File: src/rtl/dram_client_arbiter.sv
// Two-client arbiter onto a tagged DRAM request/response channel. Allocates
// transaction IDs, remembers which client owns each ID and routes responses home.
module dram_client_arbiter #(
  parameter int NUM_IDS = 8,
  parameter bit RR      = 1'b1
) (
  input  logic         clock,
  input  logic         reset,
  input  logic         c0_req_valid,
  output logic         c0_req_ready,
  input  logic [31:0]  c0_req_bits_addr,
  input  logic [127:0] c0_req_bits_data,
  input  logic         c0_req_bits_isWr,
  input  logic [15:0]  c0_req_bits_mask,
  output logic         c0_resp_valid,
  input  logic         c0_resp_ready,
  output logic [127:0] c0_resp_bits_data,
  input  logic         c1_req_valid,
  output logic         c1_req_ready,
  input  logic [31:0]  c1_req_bits_addr,
  input  logic [127:0] c1_req_bits_data,
  input  logic         c1_req_bits_isWr,
  input  logic [15:0]  c1_req_bits_mask,
  output logic         c1_resp_valid,
  input  logic         c1_resp_ready,
  output logic [127:0] c1_resp_bits_data,
  output logic         mem_req_valid,
  input  logic         mem_req_ready,
  output logic [3:0]   mem_req_bits_id,
  output logic [31:0]  mem_req_bits_addr,
  output logic [127:0] mem_req_bits_data,
  output logic         mem_req_bits_isWr,
  output logic [15:0]  mem_req_bits_mask,
  input  logic         mem_resp_valid,
  output logic         mem_resp_ready,
  input  logic [3:0]   mem_resp_bits_id,
  input  logic [127:0] mem_resp_bits_data,
  output logic [4:0]   outstanding,
  output logic         err_unexpected_id
);

  // All channels: a transfer happens on a rising edge where valid && ready;
  // a producer holding valid keeps its payload stable until that edge.

  localparam logic [15:0] ID_MASK = (NUM_IDS >= 16) ? 16'hFFFF
                                  : 16'((32'd1 << NUM_IDS) - 32'd1);

  logic         slot_valid_q, slot_valid_d;
  logic [3:0]   slot_id_q,    slot_id_d;
  logic [31:0]  slot_addr_q,  slot_addr_d;
  logic [127:0] slot_data_q,  slot_data_d;
  logic         slot_wr_q,    slot_wr_d;
  logic [15:0]  slot_mask_q,  slot_mask_d;
  logic [15:0]  busy_q,       busy_d;
  logic [15:0]  owner_q,      owner_d;
  logic         pref_q,       pref_d;
  logic [4:0]   count_q,      count_d;
  logic         err_q,        err_d;

  logic [15:0]  free_vec;
  logic         free_any;
  logic [3:0]   alloc_id;
  logic         slot_open;
  logic         grant_ok;
  logic         win;
  logic         accept;
  logic [31:0]  sel_addr;
  logic         resp_known;
  logic         resp_owner;
  logic         resp_free;

  // Grant: lowest free ID, slot open, winner picked from valids and RR pointer.
  always_comb begin
    free_vec = ~busy_q & ID_MASK;
    free_any = |free_vec;
    alloc_id = 4'd0;
    for (int i = 15; i >= 0; i--) begin
      if (free_vec[i]) alloc_id = 4'(i);
    end
    slot_open = !slot_valid_q || mem_req_ready;
    grant_ok  = reset && slot_open && free_any;
    if (c0_req_valid && c1_req_valid) win = RR ? pref_q : 1'b1;
    else                              win = c1_req_valid;
    c0_req_ready = grant_ok && !win;
    c1_req_ready = grant_ok && win;
    accept       = grant_ok && (win ? c1_req_valid : c0_req_valid);
    sel_addr     = win ? c1_req_bits_addr : c0_req_bits_addr;
  end

  // Response routing is purely combinational on the owner table.
  always_comb begin
    resp_known        = busy_q[mem_resp_bits_id];
    resp_owner        = owner_q[mem_resp_bits_id];
    mem_resp_ready    = resp_known ? (resp_owner ? c1_resp_ready : c0_resp_ready) : 1'b1;
    c0_resp_valid     = mem_resp_valid && resp_known && !resp_owner;
    c1_resp_valid     = mem_resp_valid && resp_known && resp_owner;
    c0_resp_bits_data = mem_resp_bits_data;
    c1_resp_bits_data = mem_resp_bits_data;
    resp_free         = mem_resp_valid && mem_resp_ready && resp_known;
  end

  always_comb begin
    slot_valid_d = slot_valid_q;
    slot_id_d    = slot_id_q;
    slot_addr_d  = slot_addr_q;
    slot_data_d  = slot_data_q;
    slot_wr_d    = slot_wr_q;
    slot_mask_d  = slot_mask_q;
    if (accept) begin
      slot_valid_d = 1'b1;
      slot_id_d    = alloc_id;
      slot_addr_d  = sel_addr & 32'hFFFF_FFF0;
      slot_data_d  = win ? c1_req_bits_data : c0_req_bits_data;
      slot_wr_d    = win ? c1_req_bits_isWr : c0_req_bits_isWr;
      slot_mask_d  = win ? c1_req_bits_mask : c0_req_bits_mask;
    end else if (mem_req_ready) begin
      slot_valid_d = 1'b0;
    end
  end

  // A freed ID and a newly allocated ID are always different bits of busy_q.
  always_comb begin
    busy_d  = busy_q;
    owner_d = owner_q;
    if (resp_free) busy_d[mem_resp_bits_id] = 1'b0;
    if (accept) begin
      busy_d[alloc_id]  = 1'b1;
      owner_d[alloc_id] = win;
    end
    pref_d = (accept && RR) ? !win : pref_q;
    case ({accept, resp_free})
      2'b10:   count_d = count_q + 5'd1;
      2'b01:   count_d = count_q - 5'd1;
      default: count_d = count_q;
    endcase
    err_d = err_q || (mem_resp_valid && !resp_known);
  end

  always_ff @(posedge clock or negedge reset) begin
    if (!reset) begin
      slot_valid_q <= 1'b0;
      slot_id_q    <= 4'd0;
      slot_addr_q  <= 32'd0;
      slot_data_q  <= 128'd0;
      slot_wr_q    <= 1'b0;
      slot_mask_q  <= 16'd0;
      busy_q       <= 16'd0;
      owner_q      <= 16'd0;
      pref_q       <= 1'b0;
      count_q      <= 5'd0;
      err_q        <= 1'b0;
    end else begin
      slot_valid_q <= slot_valid_d;
      slot_id_q    <= slot_id_d;
      slot_addr_q  <= slot_addr_d;
      slot_data_q  <= slot_data_d;
      slot_wr_q    <= slot_wr_d;
      slot_mask_q  <= slot_mask_d;
      busy_q       <= busy_d;
      owner_q      <= owner_d;
      pref_q       <= pref_d;
      count_q      <= count_d;
      err_q        <= err_d;
    end
  end

  assign mem_req_valid     = slot_valid_q;
  assign mem_req_bits_id   = slot_id_q;
  assign mem_req_bits_addr = slot_addr_q;
  assign mem_req_bits_data = slot_data_q;
  assign mem_req_bits_isWr = slot_wr_q;
  assign mem_req_bits_mask = slot_mask_q;
  assign outstanding       = count_q;
  assign err_unexpected_id = err_q;

endmodule

File: config.mk
export PLATFORM = asap7
export DESIGN_NAME = dram_client_arbiter
export DESIGN_NICKNAME = d
export VERILOG_FILES = /design/src/rtl/dram_client_arbiter.sv
export SDC_FILE = /design/constraint.sdc
export NUM_CORES = 1
export LEC_CHECK = 0
export ABC_AREA = 1
export BUFFER_PORTS_ARGS = -buffer_cell BUFx2_ASAP7_75t_R
export CORE_AREA = 1 1 31.3 31.5
export CORNER = TC
export CTS_CLUSTER_DIAMETER = 10
export DETAILED_ROUTE_END_ITERATION = 6
export DIE_AREA = 0 0 32.3 32.5
export PLACE_DENSITY = 0.56
export SKIP_LAST_GASP = 1
export SLEW_MARGIN = 30
export SYNTH_ARGS = -nofsm -noshare
export SYNTH_HDL_FRONTEND = slang
export SYNTH_SLANG_ARGS = --single-unit
File: constraint.sdc
# times in ps, capacitances in fF
create_clock -name clock -period 790 [get_ports clock]
set_clock_uncertainty 10 [all_clocks]
set_input_delay 39.5 -clock clock [delete_from_list [all_inputs] [get_ports clock]]
set_output_delay 39.5 -clock clock [all_outputs]
set_load 5 [all_outputs]
## After elaboration in Yosys (flattened, before gate mapping)

Index checks and enable logic that the tools add are counted.

| storage, ports and cells | value |
|---|---|
| register bits | 217 |
| bits in latches | 0 |
| memory bits (writable) | 0 |
| ROM bits | 0 |
| input bits | 494 |
| word-level logic and storage cells | 76 |
| memories | 0 |

| operators by class | value |
|---|---|
| add/subtract/negate cells | 2 |
| multipliers | 0 |
| div/mod/pow operators | 0 |
| $lt $le $gt $ge | 4 |
| equal/unequal tests | 2 |
| shift-type cells | 0 |
| muxes and demuxes | 30 |
| bitwise gates (word level) | 4 |
| reductions and logical operators | 23 |

Operator list:

| operator | count |
|---|---|
| two-way mux 128 bit | 1 |
| two-way mux 16 bit | 3 |
| two-way mux 32 bit | 1 |
| bitwise AND 16 bit | 1 |
| bitwise mux 16 bit | 1 |
| two-way mux 4 bit | 4 |
| NOT 16 bit | 1 |
| OR 16 bit | 1 |
| logical AND 1 bit | 14 |
| two-way mux 3 bit | 4 |
| two-way mux 1 bit | 11 |
| less-than comparator 4 x 5 -> 1 bit (second input constant) | 2 |
| case mux 5 bit (2 select lines) | 1 |
| binary-select mux 1 bit (select 4 bit) | 2 |
| demux 1 bit (select 4 bit) | 2 |
| >= comparator 4 x 1 -> 1 bit (second input constant) | 2 |
| NOT 8 bit | 1 |
| OR reduction 8 bit | 1 |
| adder 5 x 1 -> 5 bit (second input constant) | 1 |
| subtractor 5 x 1 -> 5 bit (second input constant) | 1 |
| zero test 1 bit | 4 |
| nonzero test 2 bit | 2 |
| equality test 2 x 1 -> 1 bit (second input constant) | 1 |
| equality test 2 bit (second input constant) | 1 |
| logical OR 1 bit | 2 |

## Longest topological paths before layout

Gate-level depths: netlist of the first run.

| depth | value |
|---|---|
| depth in word-level cells | 15 |
| depth in mapped cells | 16 |
| mapped depth without buffers | 15 |

## Least setup slack after synthesis of the first run

Ideal clock, no wire load.

| timing path | value |
|---|---|
| kind | flip-flop to flip-flop |
| from | register busy_q[3] |
| to | register count_q[3] (netlist: outstanding[3]) |
| setup time | 19.8 ps |
| data arrival time | 412.2 ps |
| path slack | 348.0 ps |
| cell stages (with the launch flop) | 15 |
| path buffers | 1 |
| cell sequence | DFFASRHQNx1 NOR2x1 AND3x1 AO21x1 NOR2x2 BUFx3 NOR3x1 FAx1 INVx1 FAx1 XOR2x2 INVx1 NOR2x1 NOR2x2 NOR2x2 |

| between the ends | value |
|---|---|
| cells in the longest elaborated chain, start to end | 7 |
| elaborated cells on any way between the ends | 13 |
| those cells by class | eq/ne: 2; mux: 4; bitwise: 1; reduce/logical: 6 |

RTL lines:

| element | line | RTL |
|---|---|---|
| from (decl) | 54 | `logic [15:0] busy_q, busy_d;` |
| from (signal assigned) | 159 | `busy_q <= busy_d;` |
| binary-select mux 1 bit (select 4 bit) | 92 | `resp_known = busy_q[mem_resp_bits_id];` |
| two-way mux 1 bit (implied by the code) | 92 |  |
| two-way mux 1 bit | 94 | `mem_resp_ready = resp_known ? (resp_owner ? c1_resp_ready : c0_resp_ready) : 1'b1;` |
| logical AND 1 bit (2 in series) | 99 | `resp_free = mem_resp_valid && mem_resp_ready && resp_known;` |
| equality test 2 x 1 -> 1 bit or equality test 2 bit (tied branches) | 131 | `case ({accept, resp_free})` |
| case mux 5 bit (2 select lines) or nonzero test 2 bit (tied branches) | -- |  |
| to (signal assigned) | 162 | `count_q <= count_d;` |
| to (decl) | 57 | `logic [4:0] count_q, count_d;` |

Parallel ways exist; a longest one is shown, timed or not. The select of a mux whose other input is x is not followed.
A chain may end at the register's enable or synchronous reset.

## Final worst setup path of the first run

| timing path | value |
|---|---|
| from | register busy_q[3] |
| to | register slot_data_q[21] (netlist: mem_req_bits_data[21]) |

| between the ends | value |
|---|---|
| cells in the longest elaborated chain, start to end | 4 |

RTL lines:

| element | line | RTL |
|---|---|---|
| NOT 8 bit | 74 | `free_vec = ~busy_q & ID_MASK;` |
| OR reduction 8 bit | 75 | `free_any = \|free_vec;` |
| logical AND 1 bit | 81 | `grant_ok = reset && slot_open && free_any;` |
| logical AND 1 bit | 86 | `accept = grant_ok && (win ? c1_req_valid : c0_req_valid);` |
| to (signal assigned) | 156 | `slot_data_q <= slot_data_d;` |
| to (decl) | 51 | `logic [127:0] slot_data_q, slot_data_d;` |

No other way between the ends.

==> flow_metrics.tcl, run 1 <==
set metrics [dict create \
    m4_length_microns 858 \
    p_per_area_nw_per_um2 7530 \
    die_area_sq_um 1050 \
    viasPerCell 5.78 \
    clkTransAtPathRegs_ps 15 \
    final_cell_mix "BUFx2 (1074), AO21x1 (357), INVx1 (225)" \
    overflow 0 \
    setup_tns_ps 0 \
    vias 17000 \
    ant_nets 0 \
    postSynthAreaPerCell_sq_um 0.117 \
    pin_count 943 \
    dp_hpwl_microns 4460 \
    holdPathStages 4 \
    drive_gt1_frac 0.500 \
    nFillCells 4225 \
    slowest_delay_ps 79 \
    firstDrtPassIters 4 \
    cts-hold-fix-buffers 483 \
    routed-wl-m3_microns 2490 \
    die_y_microns 32.5 \
    m2_length_microns 2130 \
    synth_area_sq_um 194 \
    cellLeakagePower_nw 197 \
    crit_chain "NOR2x1 -> AND3x1 -> AO21x1 -> NOR2x2 -> BUFx6f -> BUFx6f -> NOR2x1 -> AO21x1" \
    multiInputGateArea_sq_um 79.7 \
    ir_worst_vdd_mv 1.75 \
    outcome "complete, no violations" \
    worstSetupStartpointType "register" \
    dp_slack_ps 256 \
    drt-initial-drc-count 315 \
    postCtsSetupRepairBufs 0 \
    path_buf_inv 2 \
    mostFrequentLayoutCell "BUFx2" \
    hp-class "in -> reg" \
    yosys_warnings 1 \
    fin_crit_sh 0.689 \
    crit_slowest_cell "DFFASRHQNx1" \
    yosys.cell_types.count 26 \
    start_util 0.213 \
    finalNetCount 3139 \
    worstPathMaxFanout 74 \
    yosys-top-cells-area "DFFASRHQNx1 (41%), AO21x1 (16%), BUFx2 (13%)" \
    fmax_ghz 1.84 \
    crit_path_end_kind "register" \
    rr_worst_depth 8 \
    crit_family "simple AND/OR/NAND/NOR gates" \
    antenna_cells 0 \
    report.final.setup_viol 0 \
    synthCells 1665 \
    cap_violations 0 \
    rsz0062_at_grt "false" \
    synth_top_cell_area_share 0.405 \
    critPathKind "reg -> reg" \
    wl_per_cell_microns 2.06 \
    synth_top_area_cell "DFFASRHQNx1" \
    cts_tree "done" \
    grt_pass1_vias 16100 \
    slew-limit-headroom 0.274 \
    drc 0 \
    portBuffers 545 \
    wl_microns 6040 \
    timing_hold_violations_final 0 \
    numCtsBuffers 19 \
    worstMarginPinSlew_ps 232 \
    rows 112 \
    grt.total_usage 0.0661 \
    setup_ws_ps 246 \
    synth_seq_cells 208 \
    die_x_microns 32.3 \
    cts_buffer_depth 3 \
    worst-path-stages 8 \
    core_sq_um 914 \
    htree_levels 1 \
    min_period_ps 544 \
    drv_slew 0 \
    synthToLayoutAreaGrowth_pct 41.7 \
    grt_max_degree 93 \
    ff_latch_area_sq_um 78.8 \
    clk_latency_ps 88 \
    cts_sinks 208 \
    arrival_ps 597 \
    grt_first_pass_wirelength_microns 8940 \
    cts_root_buf "BUFx8" \
    place.gp.congestion 0.589 \
    required_ps 843 \
    synth-seq-area-share 0.405 \
    cts_resized 0 \
]
[worst register-to-register path, delay by kind of cell (launching register included)]
kind            cells  stage delay (ps)
simple gates        4              197
buf+inv             2              174
flops               1               79
compound gates      2               60
[where the power goes]
| group | internal (mW) | switching, mW |
|---|---|---|
| Clock | 0.169 | 0.145 |
| Sequential | 0.504 | 0.105 |
| Combinational | 0.489 | 0.664 |
[per-stage QoR]
step,utilization,cells,power (mW),hold WS [ps],instance area [sq um]
after CTS,0.297,2887,2.08,-19.9,271
after floorplan,-,1876,1.49,8.34,204
final,0.301,2936,2.08,2.18,276
after global placement,0.249,2371,1.69,40.7,228
after global routing,0.301,2936,2.16,1.02,276
after detailed placement,0.249,2371,1.70,41.1,228
[layer usage]
metal / global-route usage / share of wire / vias to the layer above
M7: 0 / 0 / -
M6: 0.0168 / 0.024 / 10
M5: 0.0225 / 0.069 / 230
M4: 0.0396 / 0.14 / 532
M3: 0.119 / 0.41 / 1048
M2: 0.137 / 0.35 / 8550
M1: - / - / 6601
[Yosys cell counts]
cell type / n
BUFx3: 2
OR3x1: 2
INVx2: 3
TIEHIx1: 1
INVx3: 1
INVx1: 226
NOR2x2: 4
OAI21x1: 28
NOR3x1: 2
NOR2x1: 205
XOR2x2: 4
AND2x2: 178
BUFx6f: 3
FAx1: 2
NAND2x1: 54
AO21x1: 358
XOR2x1: 1
AND3x1: 12
DFFASRHQNx1: 208
OA21x2: 12
BUFx12f: 2
NAND3x1: 2
AOI21x1: 16
BUFx2: 337
OR4x1: 1
TIELOx1: 1
[path summary, 6_finish.rpt]
check	startpoint	end	slack, ps
min reg2reg	err_unexpected_id$_DFF_PN0_	err_unexpected_id$_DFF_PN0_	45
min in group asynchronous	reset	mem_req_bits_data[75]$_DFFE_PN0P_	18
max	busy_q[3]$_DFF_PN0_	mem_req_bits_data[21]$_DFFE_PN0P_	246
max in group asynchronous	reset	mem_req_bits_data[12]$_DFFE_PN0P_	556
min	c0_req_bits_data[12]	mem_req_bits_data[12]$_DFFE_PN0P_	2
max reg2reg	busy_q[3]$_DFF_PN0_	mem_req_bits_data[21]$_DFFE_PN0P_	246
[state kept, by name (all words and copies together) (netlist names)]
register	count
pref_q	1
busy_q	16
mem_req_bits_data	128
owner_q	8
mem_req_bits_addr	28
mem_req_bits_isWr	1
mem_req_bits_id	3
mem_req_bits_mask	16
outstanding	5
mem_req_valid	1
err_unexpected_id	1
[final cells by class]
type,count,share of cell area
well taps,281,0.0297
repair buffers,1090,0.294
tie cells,213,0.0338
clock buffers,21,0.0214
inverters,230,0.0369
flip-flops and latches,208,0.286
multi-input cells,881,0.289
clock inverters,12,0.00826
[kinds of logic (layout without fill, tap and decap cells)]
kind of cell	count (synthesis)	in the layout	synth area share
AO/OA/AOI/OAI	414	414	0.194
XOR/XNOR	5	5	0.00420
adder cells (fa/ha/maj)	2	2	0.00210
buffers and inverters	574	1353	0.184
flip-flops	208	208	0.405
other	2	213	0.000450
AND/OR/NAND/NOR	460	460	0.210
Note: power is estimated with default switching activity, not from simulation.
==> run 2: changes to the inputs <==
- clock period: 790 -> 555 ps (I/O delays scaled with it)
==> run 2 against run 1 <==
Net effect:
- clock power rose by 47%
- non-clock buffer count grew 185
- core utilization is 1.6 points higher
- sequential cell count unchanged
- die area unchanged
- first-iteration DRC count fell by 9.2%
- critical endpoint is now mem_req_bits_data[84]$_DFFE_PN0P_
- largest cell class unchanged
- clock-buffer cell count is 1 lower
- sequential share of layout area decreased by 1.5 points
- via count up 5.9%
- combinational power grew 65%
- setup slack lost 200 ps
- final area rose by 5.4%
==> flow_metrics.tcl, run 2 (same netlist as run 1, synthesis figures left out) <==
set metrics [dict create \
    cellLeakagePower_nw 212 \
    viasPerCell 5.76 \
    clk_latency_ps 91 \
    rows 112 \
    worstPathMaxFanout 66 \
    seqPwrFrac 0.269 \
    overflow 0 \
    cts_root_buf "BUFx8" \
    dp_hpwl_microns 4580 \
    pin_count 943 \
    worstSetupStartpointType "register" \
    report.final.setup_viol 0 \
    wl_microns 6280 \
    fin_crit_sh 0.909 \
    rsz0062_at_grt "false" \
    numCtsBuffers 19 \
    nFillCells 4356 \
    start_util 0.213 \
    die_area_sq_um 1050 \
    die_x_microns 32.3 \
    p_comb_frac 0.588 \
    outcome "complete, no violations" \
    p_per_area_nw_per_um2 11100 \
    drt-initial-drc-count 286 \
    crit_chain "NOR2x1 -> AND3x1 -> AO21x1 -> NOR2x2 -> BUFx6f -> BUFx10 -> BUFx24 -> NOR2x1 -> AO21x1 -> BUFx2" \
    required_ps 615 \
    timing_hold_violations_final 0 \
    power_switching_mw 1.38 \
    final_cell_mix "BUFx2 (1251), AO21x1 (357), INVx1 (225)" \
    largest_register_ffs 128 \
    place.gp.congestion 0.579 \
    hp-class "in -> reg" \
    wl_per_cell_microns 2.01 \
    portBuffers 545 \
    cts_sinks 208 \
    worstMarginPinSlew_ps 206 \
    antenna_cells 0 \
    ir_worst_vdd_mv 3.74 \
    core_sq_um 914 \
    clkTransAtPathRegs_ps 17 \
    switching_share 0.428 \
    crit_slowest_cell "DFFASRHQNx1" \
    dp_slack_ps 56.3 \
    p_int_mw 1.85 \
    firstDrtPassIters 4 \
    ff_latch_area_sq_um 78.8 \
    fmax_ghz 1.98 \
    cts_tree "done" \
    die_y_microns 32.5 \
    pwr-share-clk 0.142 \
    multiInputGateArea_sq_um 79.7 \
    min_period_ps 504 \
    vias 18000 \
    finalNetCount 3324 \
    drc 0 \
    arrival_ps 564 \
    slowest_delay_ps 78 \
    crit_path_end_kind "register" \
    grt.total_usage 0.0671 \
    grt_first_pass_wirelength_microns 9020 \
    synthToLayoutAreaGrowth_pct 49.3 \
    mostFrequentLayoutCell "BUFx2" \
    ant_nets 0 \
    grt_max_degree 92 \
    drv_slew 0 \
    drive_gt1_frac 0.533 \
    grt_pass1_vias 16200 \
    critPathKind "reg -> reg" \
    utilization 0.317 \
    htree_levels 1 \
    slew-limit-headroom 0.357 \
    setup_tns_ps 0 \
    cts_buffer_depth 3 \
    setup_ws_ps 50.7 \
    cap_violations 0 \
]
run 2: changes by cell type in the layout (fill, tap and decap cells not counted), sizes merged:
cell | before | now
BUF | 1111 | 1295
CKINVDC | 4 | 7
INV | 238 | 237
run 2: routing by layer:
| metal | share of wire | up-vias | GRT usage | wire (microns) |
|---|---|---|---|---|
| M7 | 0.00016 | - | 0 | 1 |
| M6 | 0.022 | 12 | 0.0157 | 137 |
| M5 | 0.068 | 216 | 0.0241 | 427 |
| M4 | 0.14 | 551 | 0.0395 | 901 |
| M3 | 0.41 | 1082 | 0.118 | 2600 |
| M2 | 0.35 | 9139 | 0.142 | 2220 |
| M1 | - | 6972 | - | - |
run 2: timing repair:
item,CTS,global route
hold buffers,487,219
hold endpoints to repair,302,68
setup buffers,0,0
resized for setup,0,0
run 2: worst max-delay path, delay by kind of cell, from the launching register on:
kind,cells,cell delay (ps)
buf+inv,4,142
simple gates,4,114
flops,1,78
compound gates,2,58
run 2: final timing paths:
kind	start	endpoint	slack (ps)	cells after the start
worst max register to register	busy_q[3]$_DFF_PN0_	mem_req_bits_data[84]$_DFFE_PN0P_	51	10
worst max-delay path	busy_q[3]$_DFF_PN0_	mem_req_bits_data[84]$_DFFE_PN0P_	51	10
min in group asynchronous	reset	owner_q[4]$_DFFE_PN0P_	4	5
worst min-delay path	c0_req_bits_mask[14]	mem_req_bits_mask[14]$_DFFE_PN0P_	4	5
worst min register to register	busy_q[0]$_DFF_PN0_	busy_q[0]$_DFF_PN0_	47	1
max in group asynchronous	reset	mem_req_bits_data[115]$_DFFE_PN0P_	339	7
run 2: metrics by stage:
stage,power [mW],cells,hold WS [ps],instance area [sq um]
final,3.22,3122,3.97,290
after global routing,3.36,3122,0.652,290
after CTS,3.14,2901,-39.5,273
after detailed placement,2.43,2380,21.8,229
after global placement,2.42,2379,22.1,228
after floorplan,2.12,1876,-3.41,204
run 2: power by group through the flow:
| stage | clock network, mW | registers (mW) | logic (mW) |
|---|---|---|---|
| detailed placement | 0 | 0.876 | 1.55 |
| finish | 0.459 | 0.868 | 1.90 |
| global route | 0.489 | 0.882 | 1.99 |
| CTS | 0.472 | 0.869 | 1.79 |
| floorplan | 0 | 0.857 | 1.26 |
| global placement | 0 | 0.875 | 1.54 |
run 2: cell type report:
class	count	share of cell area
Clock buffer	20	0.0197
Tap cell	281	0.0282
Clock inverter	14	0.0116
Tie cell	213	0.0321
Multi-Input combinational cell	881	0.275
Timing Repair Buffer	1275	0.327
Sequential cell	208	0.272
Inverter	230	0.0351
==> run 3: changes to the inputs <==
- clock period: 555 -> 575 ps (I/O delays scaled with it)
==> run 3 against run 2 <==
Net effect:
- fmax grew 3.6%
- largest power group unchanged
- combinational power down 3%
- hold slack worse by 0.70 ps
- critical path type unchanged
==> flow_metrics.tcl, run 3 (same netlist as run 1, synthesis figures left out) <==
set metrics [dict create \
    cap_violations 0 \
    r2r_setup_slack_ps 88 \
    utilization 0.318 \
    timing_hold_violations_final 0 \
    finalNetCount 3323 \
    crit_family "buffers and inverters" \
    drive_gt1_frac 0.532 \
    crit_chain "NOR2x1 -> AND3x1 -> AO21x1 -> NOR2x2 -> BUFx10 -> BUFx10 -> BUFx24 -> NOR2x1 -> AO21x1 -> BUFx2" \
    place.gp.congestion 0.582 \
    final_area_sq_um 291 \
    pin_count 943 \
    cts_buffer_depth 3 \
    ff_latch_area_sq_um 78.8 \
    critPathKind "reg -> reg" \
    grt.total_usage 0.0665 \
    hp-class "in -> reg" \
    wl_microns 6220 \
    postCtsSetupRepairBufs 0 \
    viasPerCell 5.76 \
    slowest_delay_ps 79 \
    core_sq_um 914 \
    numCtsBuffers 19 \
    report.final.setup_viol 0 \
    htree_levels 1 \
    placed_cell_area_sq_um 228 \
    grt_max_degree 112 \
    die_x_microns 32.3 \
    total_power_mw 3.12 \
    drc 0 \
    crit_slowest_cell "DFFASRHQNx1" \
    ant_nets 0 \
    mostFrequentLayoutCell "BUFx2" \
    crit_path_end_kind "register" \
    drv_slew 0 \
    required_ps 631 \
    portBuffers 545 \
    final_cell_mix "BUFx2 (1255), AO21x1 (357), INVx1 (225)" \
    ir_worst_vdd_mv 3.36 \
    worstSetupStartpointType "register" \
    die_area_sq_um 1050 \
    grt_pass1_vias 16300 \
    synthToLayoutAreaGrowth_pct 49.4 \
    path_buf_inv 4 \
    drt-initial-drc-count 357 \
    cts_root_buf "BUFx8" \
    min_period_ps 487 \
    antenna_cells 0 \
    die_y_microns 32.5 \
    grt_first_pass_wirelength_microns 9000 \
    nFillCells 4279 \
    rsz0062_at_grt "false" \
    rows 112 \
    dp_hpwl_microns 4470 \
    slew-limit-headroom 0.410 \
    overflow 0 \
    vias 18000 \
    cts_tree "done" \
    wl_per_cell_microns 1.99 \
    outcome "complete, no violations" \
    clk_latency_ps 91 \
    clkTransAtPathRegs_ps 15 \
    firstDrtPassIters 4 \
    worstPathMaxFanout 70 \
    largest_register_ffs 128 \
    worstMarginPinSlew_ps 189 \
    fin_crit_sh 0.847 \
    start_util 0.213 \
    setup_tns_ps 0 \
    multiInputGateArea_sq_um 79.7 \
    fmax_ghz 2.05 \
    arrival_ps 543 \
    cellLeakagePower_nw 213 \
    p_per_area_nw_per_um2 10700 \
    cts_sinks 208 \
]
[run 3: changes by cell type in the layout (fill, tap and decap cells not counted), moves of 4 or more]
cell / before / now
BUFx3: 14 / 8
CKINVDCx6p67: 5 / 1
BUFx10: 2 / 6
BUFx2: 1251 / 1255
BUFx6f: 6 / 2
[run 3: power by group]
| part | internal [mW] | switching (mW) | total [mW] |
|---|---|---|---|
| registers | 0.692 | 0.145 | 0.837 |
| clock network | 0.238 | 0.212 | 0.450 |
| logic | 0.863 | 0.972 | 1.84 |
[run 3: final cells by class]
type                       instances  area share
timing repair buffer            1274       0.328
multi-input combinational        881       0.274
sequential                       208       0.271
inverter                         230      0.0350
tie                              213      0.0321
tap                              281      0.0282
clock buffer                      21      0.0203
clock inverter                    13      0.0104
[run 3: metal layers]
layer	wire (microns)	track usage	vias to the layer above
M1	-	-	6969
M2	2170	0.139	9105
M3	2600	0.119	1149
M4	912	0.0391	531
M5	408	0.0240	218
M6	132	0.0160	8
M7	0	0	-
[run 3: path summary, 6_finish.rpt]
| check | endpoint | depth (start not counted) | startpoint |
|---|---|---|---|
| hold reg to reg | busy_q[0]$_DFF_PN0_ | 1 | busy_q[0]$_DFF_PN0_ |
| setup reg to reg | mem_req_bits_data[77]$_DFFE_PN0P_ | 10 | busy_q[3]$_DFF_PN0_ |
| max in group asynchronous | mem_req_bits_data[108]$_DFFE_PN0P_ | 6 | reset |
| min in group asynchronous | mem_req_bits_data[2]$_DFFE_PN0P_ | 5 | reset |
| hold / removal | mem_req_bits_data[106]$_DFFE_PN0P_ | 5 | c0_req_bits_data[106] |
| setup / recovery | mem_req_bits_data[77]$_DFFE_PN0P_ | 10 | busy_q[3]$_DFF_PN0_ |
[run 3: worst reg2reg max path, stage by stage (launching register included)]
cell and delay, ps:
DFFASRHQNx1 79, NOR2x1 22, AND3x1 35, AO21x1 40, NOR2x2 23, BUFx10 39, BUFx10 46, BUFx24 66
NOR2x1 64, AO21x1 20, BUFx2 18
[run 3: timing repair]
item | CTS | global route
endpoints found under the hold margin | 261 | 71
gates resized for setup | 0 | 0
hold buffers | 483 | 227
[run 3: metrics by stage]
step / cells / setup slack [ps] / hold WS, ps
floorplan: 1876 / 133 / -2.41
global placement: 2373 / 65.4 / 25.1
detailed placement: 2373 / 62.4 / 25.3
CTS: 2890 / 124 / -37.8
global route: 3121 / 77.3 / 0.0299
finish: 3121 / 88.2 / 3.27
